### config.mk
export PLATFORM = asap7
export DESIGN_NAME = keypad_array
export DESIGN_NICKNAME = d
export VERILOG_FILES = /design/src/rtl/keypad_pkg.sv /design/src/rtl/keypad_array_evt_fifo.sv /design/src/rtl/keypad_array.sv
export SDC_FILE = /design/constraint.sdc
export NUM_CORES = 1
export LEC_CHECK = 0
export ABC_AREA = 1
export BUFFER_PORTS_ARGS = -buffer_cell BUFx2_ASAP7_75t_R
export CAP_MARGIN = 20
export CORE_ASPECT_RATIO = 0.9
export CORE_MARGIN = 3
export CORE_UTILIZATION = 60
export CORNER = BC
export CTS_CLUSTER_SIZE = 8
export DETAILED_ROUTE_END_ITERATION = 10
export PLACE_DENSITY_LB_ADDON = 0.1
export SETUP_SLACK_MARGIN = 50.0
export SYNTH_ARGS = -nofsm -noshare
export SYNTH_HDL_FRONTEND = slang
export SYNTH_SLANG_ARGS = --single-unit
### constraint.sdc
# times in ps, capacitances in fF
create_clock -name clk -period 470 [get_ports clk]
set_input_delay 94 -clock clk [delete_from_list [all_inputs] [get_ports clk]]
set_output_delay 94 -clock clk [all_outputs]
set_load 1 [all_outputs]
### src/rtl/keypad_pkg.sv
// Shared types and sizing helpers for the matrix keypad scanner.
package keypad_pkg;

    // Scan engine states; stepping to the next row is folded into the last DRIVE cycle.
    typedef enum logic {
        DRIVE  = 1'b0,
        UPDATE = 1'b1
    } scan_state_t;

    // A frame result, candidate or stable key is {none, code}; code is 0 whenever none is set,
    // so a whole-vector compare is enough to detect a change.
    localparam logic NO_KEY = 1'b1;

    function automatic int key_w(input int rows, input int cols);
        return (rows * cols > 1) ? $clog2(rows * cols) : 1;
    endfunction

    function automatic int pad_w(input int num_pads);
        return (num_pads > 1) ? $clog2(num_pads) : 1;
    endfunction

    // Event packing, MSB first: {pad, code, press}.
    function automatic int evt_w(input int num_pads, input int rows, input int cols);
        return pad_w(num_pads) + key_w(rows, cols) + 1;
    endfunction

endpackage

### src/rtl/keypad_array_evt_fifo.sv
// Synchronous event FIFO; a push into a full FIFO is accepted only when a pop frees a slot that cycle.
module evt_fifo #(
    parameter int DEPTH = 4,   // power of two, >= 2
    parameter int WIDTH = 8
) (
    input  logic             clk,
    input  logic             rst,
    input  logic             push,
    input  logic [WIDTH-1:0] din,
    input  logic             pop,
    output logic [WIDTH-1:0] dout,
    output logic             full,
    output logic             empty
);
    localparam int AW = $clog2(DEPTH);

    logic [WIDTH-1:0] mem [DEPTH];
    logic [AW:0]      wr_ptr, rd_ptr;
    logic             do_push, do_pop;

    assign empty   = (wr_ptr == rd_ptr);
    assign full    = (wr_ptr[AW] != rd_ptr[AW]) && (wr_ptr[AW-1:0] == rd_ptr[AW-1:0]);
    assign do_pop  = pop && !empty;
    assign do_push = push && (!full || do_pop);
    assign dout    = mem[rd_ptr[AW-1:0]];

    // Pointer update; extra MSB distinguishes full from empty.
    always_ff @(posedge clk) begin
        if (rst) begin
            wr_ptr <= '0;
            rd_ptr <= '0;
        end else begin
            if (do_push) wr_ptr <= wr_ptr + 1'b1;
            if (do_pop)  rd_ptr <= rd_ptr + 1'b1;
        end
    end

    // Storage write; contents need no reset since empty masks them.
    always_ff @(posedge clk) begin
        if (do_push) mem[wr_ptr[AW-1:0]] <= din;
    end

endmodule

### src/rtl/keypad_array.sv
// N-pad matrix keypad scanner: shared row scan, column sync, per-pad debounce, event FIFO.
module keypad_array
    import keypad_pkg::*;
#(
    parameter int NUM_PADS  = 2,
    parameter int ROWS      = 4,
    parameter int COLS      = 4,
    parameter int SCAN_DIV  = 25000,  // >= 4
    parameter int DEBOUNCE  = 4,      // >= 1
    parameter int EVT_DEPTH = 4,      // power of two
    localparam int KEY_W    = key_w(ROWS, COLS),
    localparam int PAD_W    = pad_w(NUM_PADS)
) (
    input  logic                      clk,
    input  logic                      rst,
    input  logic [NUM_PADS*COLS-1:0]  cols,
    output logic [NUM_PADS*ROWS-1:0]  rows,
    output logic [NUM_PADS*KEY_W-1:0] keycode,
    output logic [NUM_PADS-1:0]       pressed,
    output logic                      evt_valid,
    input  logic                      evt_ready,
    output logic [PAD_W-1:0]          evt_pad,
    output logic [KEY_W-1:0]          evt_code,
    output logic                      evt_press,
    output logic                      evt_overflow
);
    localparam int EVT_W = evt_w(NUM_PADS, ROWS, COLS);
    localparam int ROW_W = (ROWS > 1) ? $clog2(ROWS) : 1;
    localparam int DIV_W = $clog2(SCAN_DIV);
    localparam int CNT_W = $clog2(DEBOUNCE + 1);

    scan_state_t state, state_nxt;
    logic [ROW_W-1:0] row, row_nxt;
    logic [DIV_W-1:0] div, div_nxt;
    logic [PAD_W-1:0] upd_pad, upd_pad_nxt;
    logic             latch, upd;

    logic [NUM_PADS*COLS-1:0]               cols_s1, cols_s2;
    logic [NUM_PADS-1:0][ROWS*COLS-1:0]     image;      // 1 = key seen down this frame
    logic [NUM_PADS-1:0]                    ev_push;
    logic [NUM_PADS-1:0][EVT_W-1:0]         ev_data;
    logic                                   push;
    logic [EVT_W-1:0]                       push_data;
    logic                                   fifo_full, fifo_empty, pop;

    // Scan state register.
    always_ff @(posedge clk) begin
        if (rst) begin
            state   <= DRIVE;
            row     <= '0;
            div     <= '0;
            upd_pad <= '0;
        end else begin
            state   <= state_nxt;
            row     <= row_nxt;
            div     <= div_nxt;
            upd_pad <= upd_pad_nxt;
        end
    end

    // Scan next-state: hold each row SCAN_DIV cycles, then one UPDATE cycle per pad.
    always_comb begin
        state_nxt   = state;
        row_nxt     = row;
        div_nxt     = div;
        upd_pad_nxt = upd_pad;
        latch       = 1'b0;
        upd         = 1'b0;
        case (state)
            DRIVE: begin
                if (div == DIV_W'(SCAN_DIV - 1)) begin
                    latch   = 1'b1;
                    div_nxt = '0;
                    if (row == ROW_W'(ROWS - 1)) begin
                        state_nxt   = UPDATE;
                        upd_pad_nxt = '0;
                    end else begin
                        row_nxt = row + 1'b1;
                    end
                end else begin
                    div_nxt = div + 1'b1;
                end
            end
            UPDATE: begin
                upd = 1'b1;
                if (upd_pad == PAD_W'(NUM_PADS - 1)) begin
                    state_nxt = DRIVE;
                    row_nxt   = '0;
                end else begin
                    upd_pad_nxt = upd_pad + 1'b1;
                end
            end
            default: state_nxt = DRIVE;
        endcase
    end

    // Row drive: current row low on every pad; all high in UPDATE and while in reset.
    always_comb begin
        rows = '1;
        if (!rst && state == DRIVE)
            for (int p = 0; p < NUM_PADS; p++) rows[p*ROWS + int'(row)] = 1'b0;
    end

    // Two-flop column synchroniser; idles high like the pulled-up inputs.
    always_ff @(posedge clk) begin
        if (rst) begin
            cols_s1 <= '1;
            cols_s2 <= '1;
        end else begin
            cols_s1 <= cols;
            cols_s2 <= cols_s1;
        end
    end

    // Capture the driven row's columns into the frame image on the row's last cycle.
    always_ff @(posedge clk) begin
        if (rst) begin
            image <= '0;
        end else if (latch) begin
            for (int p = 0; p < NUM_PADS; p++)
                image[p][int'(row)*COLS +: COLS] <= ~cols_s2[p*COLS +: COLS];
        end
    end

    for (genvar p = 0; p < NUM_PADS; p++) begin : g_pad
        logic [KEY_W:0]     res, cand, cand_nxt, stab;
        logic [CNT_W-1:0]   cnt, cnt_nxt;
        logic               accept;

        // Frame result: lowest pressed keycode wins.
        always_comb begin
            res = {NO_KEY, {KEY_W{1'b0}}};
            for (int k = ROWS*COLS - 1; k >= 0; k--)
                if (image[p][k]) res = {~NO_KEY, KEY_W'(k)};
        end

        // Debounce step for this pad's UPDATE cycle.
        always_comb begin
            cand_nxt = res;
            cnt_nxt  = CNT_W'(1);
            if (res == cand) begin
                cand_nxt = cand;
                cnt_nxt  = (cnt == CNT_W'(DEBOUNCE)) ? cnt : cnt + 1'b1;
            end
            accept = (cnt_nxt == CNT_W'(DEBOUNCE)) && (cand_nxt != stab);
        end

        // Debounce state; only this pad's UPDATE cycle advances it.
        always_ff @(posedge clk) begin
            if (rst) begin
                cand <= {NO_KEY, {KEY_W{1'b0}}};
                stab <= {NO_KEY, {KEY_W{1'b0}}};
                cnt  <= '0;
            end else if (upd && upd_pad == PAD_W'(p)) begin
                cand <= cand_nxt;
                cnt  <= cnt_nxt;
                if (accept) stab <= cand_nxt;
            end
        end

        // Release reports the key being let go; K->J reports only the press of J.
        assign ev_push[p] = upd && (upd_pad == PAD_W'(p)) && accept;
        assign ev_data[p] = {PAD_W'(p),
                             (cand_nxt[KEY_W] == NO_KEY) ? stab[KEY_W-1:0] : cand_nxt[KEY_W-1:0],
                             cand_nxt[KEY_W] != NO_KEY};
        assign keycode[p*KEY_W +: KEY_W] = stab[KEY_W-1:0];
        assign pressed[p]                = (stab[KEY_W] != NO_KEY);
    end

    // Only one pad is in UPDATE per cycle, so at most one push request is live.
    always_comb begin
        push      = 1'b0;
        push_data = '0;
        for (int p = 0; p < NUM_PADS; p++) begin
            if (ev_push[p]) begin
                push      = 1'b1;
                push_data = ev_data[p];
            end
        end
    end

    assign evt_valid = !fifo_empty;
    assign pop       = evt_valid && evt_ready;

    evt_fifo #(.DEPTH(EVT_DEPTH), .WIDTH(EVT_W)) u_fifo (
        .clk   (clk),
        .rst   (rst),
        .push  (push),
        .din   (push_data),
        .pop   (pop),
        .dout  ({evt_pad, evt_code, evt_press}),
        .full  (fifo_full),
        .empty (fifo_empty)
    );

    // Sticky drop flag: a push met a full FIFO with no pop to make room.
    always_ff @(posedge clk) begin
        if (rst)                                evt_overflow <= 1'b0;
        else if (push && fifo_full && !pop)     evt_overflow <= 1'b1;
    end

endmodule

==> results.txt, run 1 <==
- The run finished with clean final reports.
* Unrepaired setup endpoints after global routing: no
- The die is 19.4 microns wide.
- Sum of negative setup slack: 0 ps
- After detailed placement, the design holds a cell count of 878.
- The final count of hold timing violations was 0.
- The share of total power dissipated in combinational logic is 1.5%.
- Switching power share of the total: between 20% and 30%
- STA classifies the critical path endpoint as a flip-flop.
* Post-CTS Hold Fix Bufs: 0
* Peak clock frequency supported by timing: ~2.7 GHz
* Num Clock Sinks: 126
* Hold Crit Class: reg2reg
- Post-CTS Resized: 0
- Worst path top cell family by delay: simple AND/OR/NAND/NOR gates
- Global-route wire length before repair: 2.82 mm
- Detailed routing inserted a total of roughly 6400 vias.
* Area of the core region: 155 sq um
- Sequential cells were found to cover 37.6% of the synthesized design area.
* CTS H-tree depth: 4
* Final-layout worst hold slack: 27.4 ps
* Critical R2R Launch: image[0]$_SDFFE_PP0P_
- For this run, the post-layout net count is 822.
- For this run, the number of Yosys warnings is 1.
* Deepest clock path buffer count: 2
- Die Area: 352 sq um
- Half-perimeter wire length after placement: ~1.3 mm
- In the post-synthesis netlist, the biggest area contributors are DFFHQNx1_ASAP7_75t_R, NAND2x1_ASAP7_75t_R, AO21x1_ASAP7_75t_R.
- Most numerous cell in the Yosys netlist: DFFHQNx1_ASAP7_75t_R
- The setup check on the worst reg-to-reg path leaves a slack of 102 ps.
- The most used flip-flop cell after synthesis is DFFHQNx1_ASAP7_75t_R.
- The count of nets left with antenna violations once routing finished came out at 0.
- Worst Path Buf+Inv: 2
* Cell repeated most along the worst path: NAND2x1_ASAP7_75t_R
- Compared with the post-synthesis result, the final layout area differs by 9.05%.
- For this run, the total global-route usage over all layers was measured as roughly 6%.
* Cell leakage power: 0.0763 uW
- Clock insertion delay at the later pin of the skew report: 62 ps
* Final worst slack: roughly 100 ps
* Mean instance size in the synthesized netlist: about 0.12 sq um
* Post-route clock period utilization: 78.2%
- The routed design could run at a clock period as short as 368 ps.
- Sequential fraction of design power: between 40% and 50%
* Worst rel slew slack: around two thirds
- The clock arrives with 4.18 ps of skew.
- CP Launch Type: flip-flop
- The count of buffers added on input and output ports is 36.
* Number of global-route vias before repair: 6053
- Number of inserted diodes: 0
- In this run the worst path has a maximum fanout of 21.
- Worst setup path category: reg2reg
- At the pin with the least slew margin, the transition time is ~110 ps.
- The worst hold path begins at cols_s1[3]$_SDFF_PP1_.
- In the final layout, the share of cells above drive strength 1 is 26.2%.
- Pin count of the biggest net entering global routing: 39
* Site row count: 43
- Synth cell types: 35
- PD cells: 9200 nW/um^2
* CTS clock-pin slew for the worst setup and hold paths: around 13 ps
* Cell at the slowest stage of the critical path: DFFHQNx1_ASAP7_75t_R
* Remaining global-route overflow: 0
- Final-report max-slew violation count: 0
- Detailed router's first-iteration violation count: 100
- Critical-path cell list: AND2x4 > AND3x1 > AND2x4 > INVx2 > NOR2x2 > XOR2x1 > AND3x1 > NAND2x1 > AOI21x1 > NAND3x2 > NOR2x1 > NAND2x1 > AOI21x1 > BUFx3 > NAND2x1 > OAI21x1
* Count of mapped cells out of synthesis: 793
- After synthesis, the largest area contributor takes up 37.6% of total cell area.
- For this configuration, the core starts out at a cell density of 62.8%.
* P_int: 783 uW
- The number of setup buffers added after CTS is 0.
- Of all flip-flops after synthesis, the portion carrying an async set or reset was 0%.
- The synthesized design spends more area on one cell type than any other, namely DFFHQNx1_ASAP7_75t_R.
- Remaining routing DRC violations: 0
* CP startpoint: image[0]$_SDFFE_PP0P_
- The count of cells in the finished layout, fillers not included, comes to 910.
- Net switching power: 196 uW
- Largest stage delay on the critical path: 57 ps
- Counting instances in the post-synthesis netlist gives the leading cell types as DFFHQNx1_ASAP7_75t_R, INVx1_ASAP7_75t_R, NAND2x1_ASAP7_75t_R, AO21x1_ASAP7_75t_R, NOR2x1_ASAP7_75t_R.
- Timing analysis after detailed placement gives a worst setup slack of 101 ps.
- Syn_nets: 804
- The clock network is responsible for 56.7% of the overall power.
- The tool flagged a number of max-cap violations equal to 0.
- In the routed layout, each cell is associated on average with a via count of 7.05.
- Clock root buffer: BUFx4_ASAP7_75t_R
- The routed design has 1.71 mm of wire.
- TritonCTS clock tree: done
* Final weighted congestion of routability-driven global placement: 0.550
- Clock buffer count from CTS: 17
- Mean routed wirelength per cell: 1.87 microns
- WP data arrival: 417 ps
* Chip Height: approximately 18 microns
- The pre-antenna-repair detailed-routing pass consisted of 4 iterations.
- Number of storage elements in the synthesis netlist: 126
- For this design the top-level I/O count stands at 37.
- Summing every instance area after synthesis gives 97.7 sq um.
- Required @ worst endpoint: 520 ps
- Across the VDD grid, the largest voltage drop is 0.00423 V.
- Setup violations remaining at the end of the flow were counted as 0.
[state kept, by name (all words and copies together) (netlist names), named ones only]
signal	flops
upd_pad	1
evt_overflow	1
row	2
u_fifo.rd_ptr	3
cols_s1	8
div	15
cols_s2	8
state	1
image	32
u_fifo.wr_ptr	3
g_pad.cnt	6
g_pad.cand	10
g_pad.stab	10
u_fifo.mem	24
[per-stage QoR]
stage | power (uW) | area (sq um) | utilization, %
5_1_grt | 995 | 106 | 68.5
4_1_cts | 982 | 106 | 68.5
2_1_floorplan | 434 | 97.7 | -
6_report | 979 | 106 | 68.5
3_3_place_gp | 437 | 99.9 | 64.3
3_5_place_dp | 437 | 99.9 | 64.3
[cells by family after synthesis]
family | synth area share (%)
buffers and inverters | 8.73
AOI/OAI and AO/OA | 24.4
DFF | 37.6
and+or+nand+nor | 25.4
xor gates and xnor gates | 3.81
[power by group through the flow]
| stage | combinational (uW) | clock (uW) | sequential, uW |
|---|---|---|---|
| 3_5_place_dp | 14.5 | 0 | 422 |
| 5_1_grt | 15.2 | 570 | 410 |
| 4_1_cts | 14.5 | 557 | 410 |
| 3_3_place_gp | 14.2 | 0 | 422 |
| 2_1_floorplan | 11.9 | 0 | 422 |
| 6_report | 14.4 | 555 | 410 |
[layout make-up]
cell class                      instances  area (sq um)
Sequential cell                       126          36.7
Clock inverter                          7         0.612
Tap cell                               86          2.51
Fill cell                             759          49.0
Clock buffer                           25          5.93
Multi-Input combinational cell        504          52.4
Timing Repair Buffer                   39          2.89
Inverter                              123          5.42
[cell usage in the layout (no fill, tap or decap), drive strengths merged]
master and instances:
AO21 62, NAND2 100, OA21 38, OR4 2
OR3 5, AO32 1, NAND3 8, AND4 2
OAI21 40, OA211 34, INV 130, AOI21 44
AND3 34, OAI22 1, OR5 1, XNOR2 6
AOI22 2, DFFHQN 126, AND2 26, AOI221 1
OR2 10, XOR2 17, BUF 64, AND5 3
NOR2 65, NOR3 2
[path summary, 6_finish.rpt]
path	endpoint	cells after the start
worst max-delay path	u_fifo.mem[3][2]$_DFFE_PP_	16
worst min-delay path	cols_s2[3]$_SDFF_PP1_	1
worst max register to register	u_fifo.mem[3][2]$_DFFE_PP_	16
worst min register to register	cols_s2[3]$_SDFF_PP1_	1
[layer usage]
layer / wire [microns] / vias up / global-route usage (%) / part of all wire (%)
M1: - / 2590 / - / -
M2: 701 / 3501 / 13.5 / 41
M3: 825 / 293 / 11.7 / 48
M4: 144 / 36 / 2.18 / 8.4
M5: 33 / 0 / 1.56 / 1.9
M6: 0 / 0 / 0 / 0
M7: 0 / - / 0 / 0
[worst register-to-register path, stage by stage, from the launching register on]
cell and delay [ps]:
DFFHQNx1_ASAP7_75t_R 57, AND2x4_ASAP7_75t_R 20, AND3x1_ASAP7_75t_R 22, AND2x4_ASAP7_75t_R 17, INVx2_ASAP7_75t_R 7, NOR2x2_ASAP7_75t_R 15
XOR2x1_ASAP7_75t_R 18, AND3x1_ASAP7_75t_R 20, NAND2x1_ASAP7_75t_R 8, AOI21x1_ASAP7_75t_R 24, NAND3x2_ASAP7_75t_R 19, NOR2x1_ASAP7_75t_R 12
NAND2x1_ASAP7_75t_R 31, AOI21x1_ASAP7_75t_R 16, BUFx3_ASAP7_75t_R 35, NAND2x1_ASAP7_75t_R 24, OAI21x1_ASAP7_75t_R 12
Note: power is estimated with default switching activity, not from simulation.
==> run 2, diff against run 1 <==
CORE_UTILIZATION = 56   (was 60)
clock period = 305 ps   (was 470 ps; I/O delays follow)
==> results.txt, run 2 (synthesized netlist as in run 1, its figures left out) <==
- The die boundary height came to 18.5 microns (was 18.1 microns).
- The floorplan die area is 369 sq um (was 352 sq um).
* Post-placement cell area: 106 sq um (was 99.9 sq um)
- The routed wire length per instance is 1.92 microns (was 1.87 microns).
* Area of combinational cells with multiple inputs: 54.1 sq um (was 52.4 sq um)
- Final instance area: 118 sq um (was 106 sq um)
* Largest stage delay on the critical path: 47 ps (was 57 ps)
- The hold-fix buffer count after cts came to 0 (unchanged).
- Synth-to-Final Area Change: 20.4% (was 9.05%)
- The global-route congestion overflow total came to 0 (unchanged).
- The number of detailed-routing iterations run before antenna repair is 4 (unchanged).
- The overall routing resource usage is 6.31% (was 5.98%).
- Fraction of layout cells with a size suffix above 1: 36.7% (was 26.2%)
- Remaining routing DRC violations: 0 (unchanged)
- The capture instance of the worst register-to-register path is u_fifo.mem[2][5]$_DFFE_PP_ (was u_fifo.mem[3][2]$_DFFE_PP_).
- The via count of the first global-routing pass was 6416 (was 6053).
- The final HPWL from detailed placement is 1.40 mm (was 1.26 mm).
* Hold Crit Class: in2reg (was reg2reg)
- Leading cell types in the layout, fill and taps excluded: DFFHQNx1_ASAP7_75t_R, INVx1_ASAP7_75t_R, NAND2x1_ASAP7_75t_R, BUFx3_ASAP7_75t_R, AO21x1_ASAP7_75t_R (was DFFHQNx1_ASAP7_75t_R, INVx1_ASAP7_75t_R, NAND2x1_ASAP7_75t_R, NOR2x1_ASAP7_75t_R, AO21x1_ASAP7_75t_R).
- Endpoints failing hold: 0 (unchanged)
- Count of pins on the block boundary: 37 (unchanged)
- The global-route wire length before repair is 3.05 mm (was 2.82 mm).
* Crit path time final: 303 ps (was 368 ps)
- The worst setup path startpoint is image[11]$_SDFFE_PP0P_ (was image[0]$_SDFFE_PP0P_).
- Unrepaired setup endpoints after global routing: yes (was no).
- The die width is 19.9 microns (was 19.4 microns).
* PortBufs: 36 (unchanged)
- The core occupancy in the finished layout is 69.7% (was 68.5%).
- Layout filler cell count: 826 (was 759)
* CTS H-tree depth: 4 (unchanged)
- Area of the core region: 169 sq um (was 155 sq um)
- Power after layout: 1560 uW (was 979 uW)
- Result of the run: finished, final reports clean (unchanged)
- Min-Delay Endpoint: cols_s1[7]$_SDFF_PP1_ (was cols_s2[3]$_SDFF_PP1_)
- The number of vias after detailed routing came to 6820 (was 6420).
* Worst Hold Depth: 2 (was 1)
* Register-to-register path setup slack: 2 ps (was 102 ps)
- Final weighted congestion of routability-driven global placement: 0.596 (was 0.550)
- Critical-path cell list: AND3x4 > INVx2 > OAI21x1 > NAND2x1 > XOR2x2 > AND3x1 > NAND2x1 > AOI21x1 > NAND3x2 > NAND2x2 > OAI21x1 > BUFx6f > NAND3x2 > NOR2x1 > NOR2x1 (was AND2x4 > AND3x1 > AND2x4 > INVx2 > NOR2x2 > XOR2x1 > AND3x1 > NAND2x1 > AOI21x1 > NAND3x2 > NOR2x1 > NAND2x1 > AOI21x1 > BUFx3 > NAND2x1 > OAI21x1).
* Worst Reg2Reg Path Length in Cells: 15 (was 16)
* Clock root buffer: BUFx4_ASAP7_75t_R (unchanged)
- The maximum clock frequency came to 3.30 GHz (was 2.72 GHz).
* Critical R2R Launch: image[11]$_SDFFE_PP0P_ (was image[0]$_SDFFE_PP0P_)
- HP Start: cols[7] (was cols_s1[3]$_SDFF_PP1_)
* DP Cell Count: 935 (was 878)
- Capturing element type of the critical path: flip-flop (unchanged)
- Clock Skew: 4.71 ps (was 4.18 ps)
- TritonCTS clock tree: done (unchanged)
* Number of flip-flops in the largest register: 32 (unchanged)
- Commonest non-fill, non-tap cell in the layout: DFFHQNx1_ASAP7_75t_R (unchanged)
* Sum of negative setup slack: 0 ps (unchanged)
* CTS clock-pin slew for the worst setup and hold paths: 13 ps (about the same)
- Required @ worst endpoint: 358 ps (was 520 ps)
* Pin count of the biggest net entering global routing: 38 (was 39)
- Total setup violations reported at the end of the flow: 0 (unchanged)
- Clock insertion delay at the later pin of the skew report: 64 ps (was 62 ps)
- Peak ir drop on the vdd network: 0.00520 V (was 0.00423 V)
- Detailed router's first-iteration violation count: 110 (was 100)
* Largest Register: image (unchanged)
* Final net count: 906 (was 822)
* Deepest clock path buffer count: 2 (unchanged)
- The TritonCTS sink count is 126 (unchanged).
* CP Launch Type: flip-flop (unchanged)
- Site row count: 45 (was 43)
* Sequential cell area in the final layout: 36.9 sq um (was 36.7 sq um)
- Cell leakage power: 0.0941 uW (was 0.0763 uW)
- The kind of critical path is reg2reg (unchanged).
- WP data arrival: 356 ps (was 417 ps)
- Residual antenna-violating net count after detailed routing: 0 (unchanged)
- The worst-path maximum fanout was 6 (was 21).
- Routed wire length: 1.92 mm (was 1.71 mm)
- Transition at the pin with the smallest max-transition slack: 109 ps (was 110 ps)
- PD cells: 13300 nW/um^2 (was 9200 nW/um^2)
- The starting utilization of the core area is 57.9% (was 62.8%).
* Clock buffer count from CTS: 17 (unchanged)
- The max-capacitance violation count came to 0 (unchanged).
- The final max-slew violation count is 0 (unchanged).
* Cell at the slowest stage of the critical path: DFFHQNx1_ASAP7_75t_R (unchanged)
* Non-Filler Instances: 998 (was 910)
- Post-route clock period utilization: 99.3% (was 78.2%)
- The number of diodes added for antenna fixing was 0 (unchanged).
* Worst rel slew slack: 66.1% (was 65.7%)
- The detailed-route vias per instance is 6.83 (was 7.05).
==> run 2: worst max-delay path by stage <==
stage	endpoint	slack (ps)
after detailed placement	u_fifo.mem[2][2]$_DFFE_PP_	0.8
after floorplan	u_fifo.mem[2][0]$_DFFE_PP_	-18
after CTS	u_fifo.mem[0][2]$_DFFE_PP_	7
final	u_fifo.mem[2][5]$_DFFE_PP_	2
after global placement	u_fifo.mem[2][0]$_DFFE_PP_	2
after global routing	u_fifo.mem[2][2]$_DFFE_PP_	-9
==> run 2: per-stage QoR <==
step	hold WS, ps	setup slack, ps
floorplan	30.4	-17.8
global placement	30.6	2.30
detailed placement	30.7	0.830
CTS	9.92	6.69
global route	8.56	-8.82
finish	11.2	2.18
==> run 2: worst max-delay path: cells and delay by family, from the launching register on <==
family,cells,cell delay (ps)
xor+xnor,1,27
compound gates,3,41
buf+inv,2,24
simple gates,9,148
flops,1,47
==> run 2: final cells by class <==
class,instances,share of cell area (%)
multi-input combinational,505,46.0
clock buffer,27,5.48
clock inverter,5,0.434
sequential,126,31.4
inverter,123,4.76
timing repair buffer,122,9.72
tap,90,2.23
==> run 2: timing repair <==
item / 4_1_cts / 5_1_grt
pin swaps: 14 / 15
endpoints found under the hold margin: 0 / 0
gates cloned: 1 / 0
setup endpoints to repair: 53 / 51
resized for setup: 30 / 24
setup buffers: 16 / 14
==> run 2: where the power goes <==
group          switching [uW]  internal, uW
registers                3.71           628
clock network             287           617
logic                    14.8          10.6
total                     306          1260
==> run 2: per-layer routing <==
metal / global-route usage [%] / routed length (microns) / vias to the layer above
M1: - / - / 2758
M2: 14.3 / 751 / 3717
M3: 12.5 / 946 / 315
M4: 2.59 / 195 / 30
M5: 1.17 / 25 / 0
M6: 0 / 0 / 0
M7: 0 / 0 / -
==> run 3, diff against run 2 <==
CAP_MARGIN = not set   (was 20)
CELL_PAD_IN_SITES_DETAIL_PLACEMENT = 2   (was not set)
CELL_PAD_IN_SITES_GLOBAL_PLACEMENT = 2   (was not set)
CORE_UTILIZATION = 37   (was 56)
PLACE_DENSITY = 0.84   (was not set)
PLACE_DENSITY_LB_ADDON = not set   (was 0.1)
==> results.txt, run 3 (synthesized netlist as in run 1, its figures left out) <==
* Total setup violations reported at the end of the flow: 25 (was 0)
* Capturing element type of the critical path: flip-flop (unchanged)
* Leading cell types in the layout, fill and taps excluded: DFFHQNx1_ASAP7_75t_R, INVx1_ASAP7_75t_R, NAND2x1_ASAP7_75t_R, BUFx3_ASAP7_75t_R, AO21x1_ASAP7_75t_R (unchanged)
* P_int: 1150 uW (was 1260 uW)
- Number of global-route vias before repair: 6978 (was 6416)
- Clock buffer count from CTS: 17 (unchanged)
* Global routing usage on M2: 12.1% (was 14.3%)
- Clock Skew: 3.79 ps (was 4.71 ps)
- The overall routing resource usage was 5.71% (was 6.31%).
* Cell at the slowest stage of the critical path: DFFHQNx1_ASAP7_75t_R (unchanged)
* Crit path time final: 316 ps (was 303 ps)
* TritonCTS clock tree: done (unchanged)
- The hold path startpoint is cols[7] (unchanged).
* Length of routed M3 wiring: 1.31 mm (was 946 microns)
- Number of inserted diodes: 0 (unchanged)
- The worst-path maximum fanout is 6 (unchanged).
* Proportion of power drawn by the clock network: 54.9% (was 57.9%)
- Peak clock frequency supported by timing: 3.16 GHz (was 3.30 GHz)
* WL M2: 1.01 mm (was 751 microns)
- Post-CTS Hold Fix Bufs: 0 (unchanged)
* Residual antenna-violating net count after detailed routing: 0 (unchanged)
- Final net count: 923 (was 906)
- Area of combinational cells with multiple inputs: 53.4 sq um (was 54.1 sq um)
- The switching power is 311 uW (was 306 uW).
- Max-capacitance violation count: 0 (unchanged)
- Total M4 wirelength after detailed routing: 129 microns (was 195 microns)
- The H-tree depth came to 4 (unchanged).
- Area of the core region: 258 sq um (was 169 sq um)
- The launching element type of the critical path is a flip-flop (unchanged).
* Die Area: 495 sq um (was 369 sq um)
- The global-route congestion overflow total came to 0 (unchanged).
* Critical-path cell list: AND2x2 > AND3x1 > INVx1 > OAI21x1 > NAND2x1 > XOR2x2 > AND3x1 > NAND2x1 > AOI21x1 > NAND3x2 > NAND2x2 > OAI21x1 > BUFx6f > NAND3x2 > NOR2x1 > NOR2x1 (was AND3x4 > INVx2 > OAI21x1 > NAND2x1 > XOR2x2 > AND3x1 > NAND2x1 > AOI21x1 > NAND3x2 > NAND2x2 > OAI21x1 > BUFx6f > NAND3x2 > NOR2x1 > NOR2x1)
- The die width was 23.1 microns (was 19.9 microns).
- The TritonCTS sink count is 126 (unchanged).
* DR vias: 7031 (was 6820)
- M4 demand-to-capacity share in global routing: 2.01% (was 2.59%)
- Final instance area: 118 sq um (about the same)
- The placed standard-cell area is 106 sq um (about the same).
* CP startpoint: image[9]$_SDFFE_PP0P_ (was image[11]$_SDFFE_PP0P_)
- Site row count: 56 (was 45)
* Remaining routing DRC violations: 0 (unchanged)
- M3 usage in global routing: 12.0% (was 12.5%)
* Transition at the pin with the smallest max-transition slack: 117 ps (was 109 ps)
- Post-route clock period utilization: 104% (was 99.3%)
* Final weighted congestion of routability-driven global placement: 0.525 (was 0.596)
- The leakage power of the design was 0.0948 uW (was 0.0941 uW).
* Largest Register: image (unchanged)
- The data arrival at the endpoint of the critical path came to 368 ps (was 356 ps).
* CTS clock-pin slew for the worst setup and hold paths: 12 ps (was 13 ps)
- Routed wire length: 2.51 mm (was 1.92 mm)
- Final-report max-slew violation count: 0 (unchanged)
* Clock insertion delay at the later pin of the skew report: 63 ps (was 64 ps)
- The cell chosen for the clock root is BUFx4_ASAP7_75t_R (unchanged).
- The accumulated negative setup slack was -129 ps (was 0 ps).
- Worst setup path category: reg2reg (unchanged)
* Commonest non-fill, non-tap cell in the layout: DFFHQNx1_ASAP7_75t_R (unchanged)
- Worst rel slew slack: 63.4% (was 66.1%)
- The final HPWL from detailed placement is 1.63 mm (was 1.40 mm).
* Endpoints failing hold: 0 (unchanged)
* Required @ worst endpoint: 357 ps (was 358 ps)
- The flip-flop count of the largest register after layout was 32 (unchanged).
* Deepest clock path buffer count: 2 (unchanged)
- The global-route wire length before repair is 3.61 mm (was 3.05 mm).
- Result of the run: finished with violations (was finished, final reports clean)
- Unrepaired setup endpoints after global routing: yes (unchanged).
- Fraction of layout cells with a size suffix above 1: 37.1% (was 36.7%)
- Combinational fraction of design power: 1.8% (was 1.6%)
* Synth-to-Final Area Change: 20.9% (was 20.4%)
* Violated checks: negative setup slack
- Sequential fraction of design power: 43.3% (was 40.4%)
* PD cells: 12400 nW/um^2 (was 13300 nW/um^2)
- Pre-Repair DR Iteration Count: 4 (unchanged)
- Layout filler cell count: 1595 (was 826)
* Detailed router's first-iteration violation count: 127 (was 110)
* Peak ir drop on the vdd network: 0.00376 V (was 0.00520 V)
* Mean routed wirelength per cell: 2.42 microns (was 1.92 microns)
- Routed vias/inst: 6.78 (was 6.83)
- Starting density of the core: 37.9% (was 57.9%)
* Largest stage delay on the critical path: 39 ps (was 47 ps)
- The switching share of total power was 21.3% (was 19.6%).
- The startpoint of the worst register-to-register path is image[9]$_SDFFE_PP0P_ (was image[11]$_SDFFE_PP0P_).
- Pin count of the biggest net entering global routing: 36 (was 38)
* Final worst slack: -11.4 ps (was 2.18 ps)
- The number of ports placed on the die boundary was 37 (unchanged).
- PortBufs: 36 (unchanged)
* Hold Crit Class: in2reg (unchanged)
- The flip-flop and latch area is 36.8 sq um (was 36.9 sq um).
- The busiest layer in global routing was M2 (unchanged).
- The die boundary height was 21.4 microns (was 18.5 microns).
==> run 3: cell types whose count changed in the layout (fill, tap and decap cells not counted), sizes merged <==
cell,change
INV,+4
NOR2,-1
BUF,+14
==> run 3: timing repair <==
item,CTS,global route
setup endpoints to repair,54,53
setup buffers,23,19
pin swaps,25,26
resized for setup,22,30
endpoints found under the hold margin,0,0
gates cloned,0,2
==> run 3: critical path, delay by kind of cell, from the launching register on <==
family                    cells  cell delay [ps]
and+or+nand+nor              10              161
AOI/OAI and AO/OA             3               44
DFF                           1               39
buffers and inverters         2               28
xor gates and xnor gates      1               27
==> run 3: path summary, 6_finish.rpt <==
kind,to,slack [ps],cells past startpoint
max reg2reg,u_fifo.mem[2][3]$_DFFE_PP_,-11,16
max,u_fifo.mem[2][3]$_DFFE_PP_,-11,16
min,cols_s1[7]$_SDFF_PP1_,12,2
min reg2reg,cols_s2[7]$_SDFF_PP1_,30,1
==> run 3: area by class of cell <==
type / count / area share, %
Multi-Input combinational cell: 504 / 45.2
Sequential cell: 126 / 31.2
Timing Repair Buffer: 139 / 10.9
Inverter: 123 / 4.73
Clock buffer: 24 / 4.48
Tap cell: 112 / 2.77
Clock inverter: 8 / 0.618
Timing Repair inverter: 1 / 0.0494
==> run 3: layer usage <==
metal	share of wire, %	vias to the layer above
M1	-	2790
M2	40	3994
M3	52	195
M4	5.1	52
M5	2.5	0
M6	0	0
M7	0	-
==> run 3: power by group through the flow <==
stage / logic [uW] / clock network, uW / registers [uW]
5_1_grt: 27.4 / 828 / 631
4_1_cts: 25.8 / 802 / 632
2_1_floorplan: 18.4 / 0 / 650
3_3_place_gp: 23.6 / 0 / 651
3_5_place_dp: 23.9 / 0 / 651
6_report: 25.9 / 802 / 631
==> run 3: per-stage QoR <==
| step | util [%] | hold WS, ps | total power [uW] | setup WS [ps] | instances |
|---|---|---|---|---|---|
| floorplan | - | 30.4 | 669 | -17.8 | 793 |
| finish | 45.8 | 11.9 | 1460 | -11.4 | 1037 |
| detailed placement | 41.3 | 30.8 | 675 | -5.10 | 961 |
| CTS | 44.7 | 9.51 | 1460 | -2.16 | 1016 |
| global placement | 41.3 | 30.6 | 675 | 0.360 | 961 |
| global route | 45.8 | 7.61 | 1490 | -22.4 | 1037 |
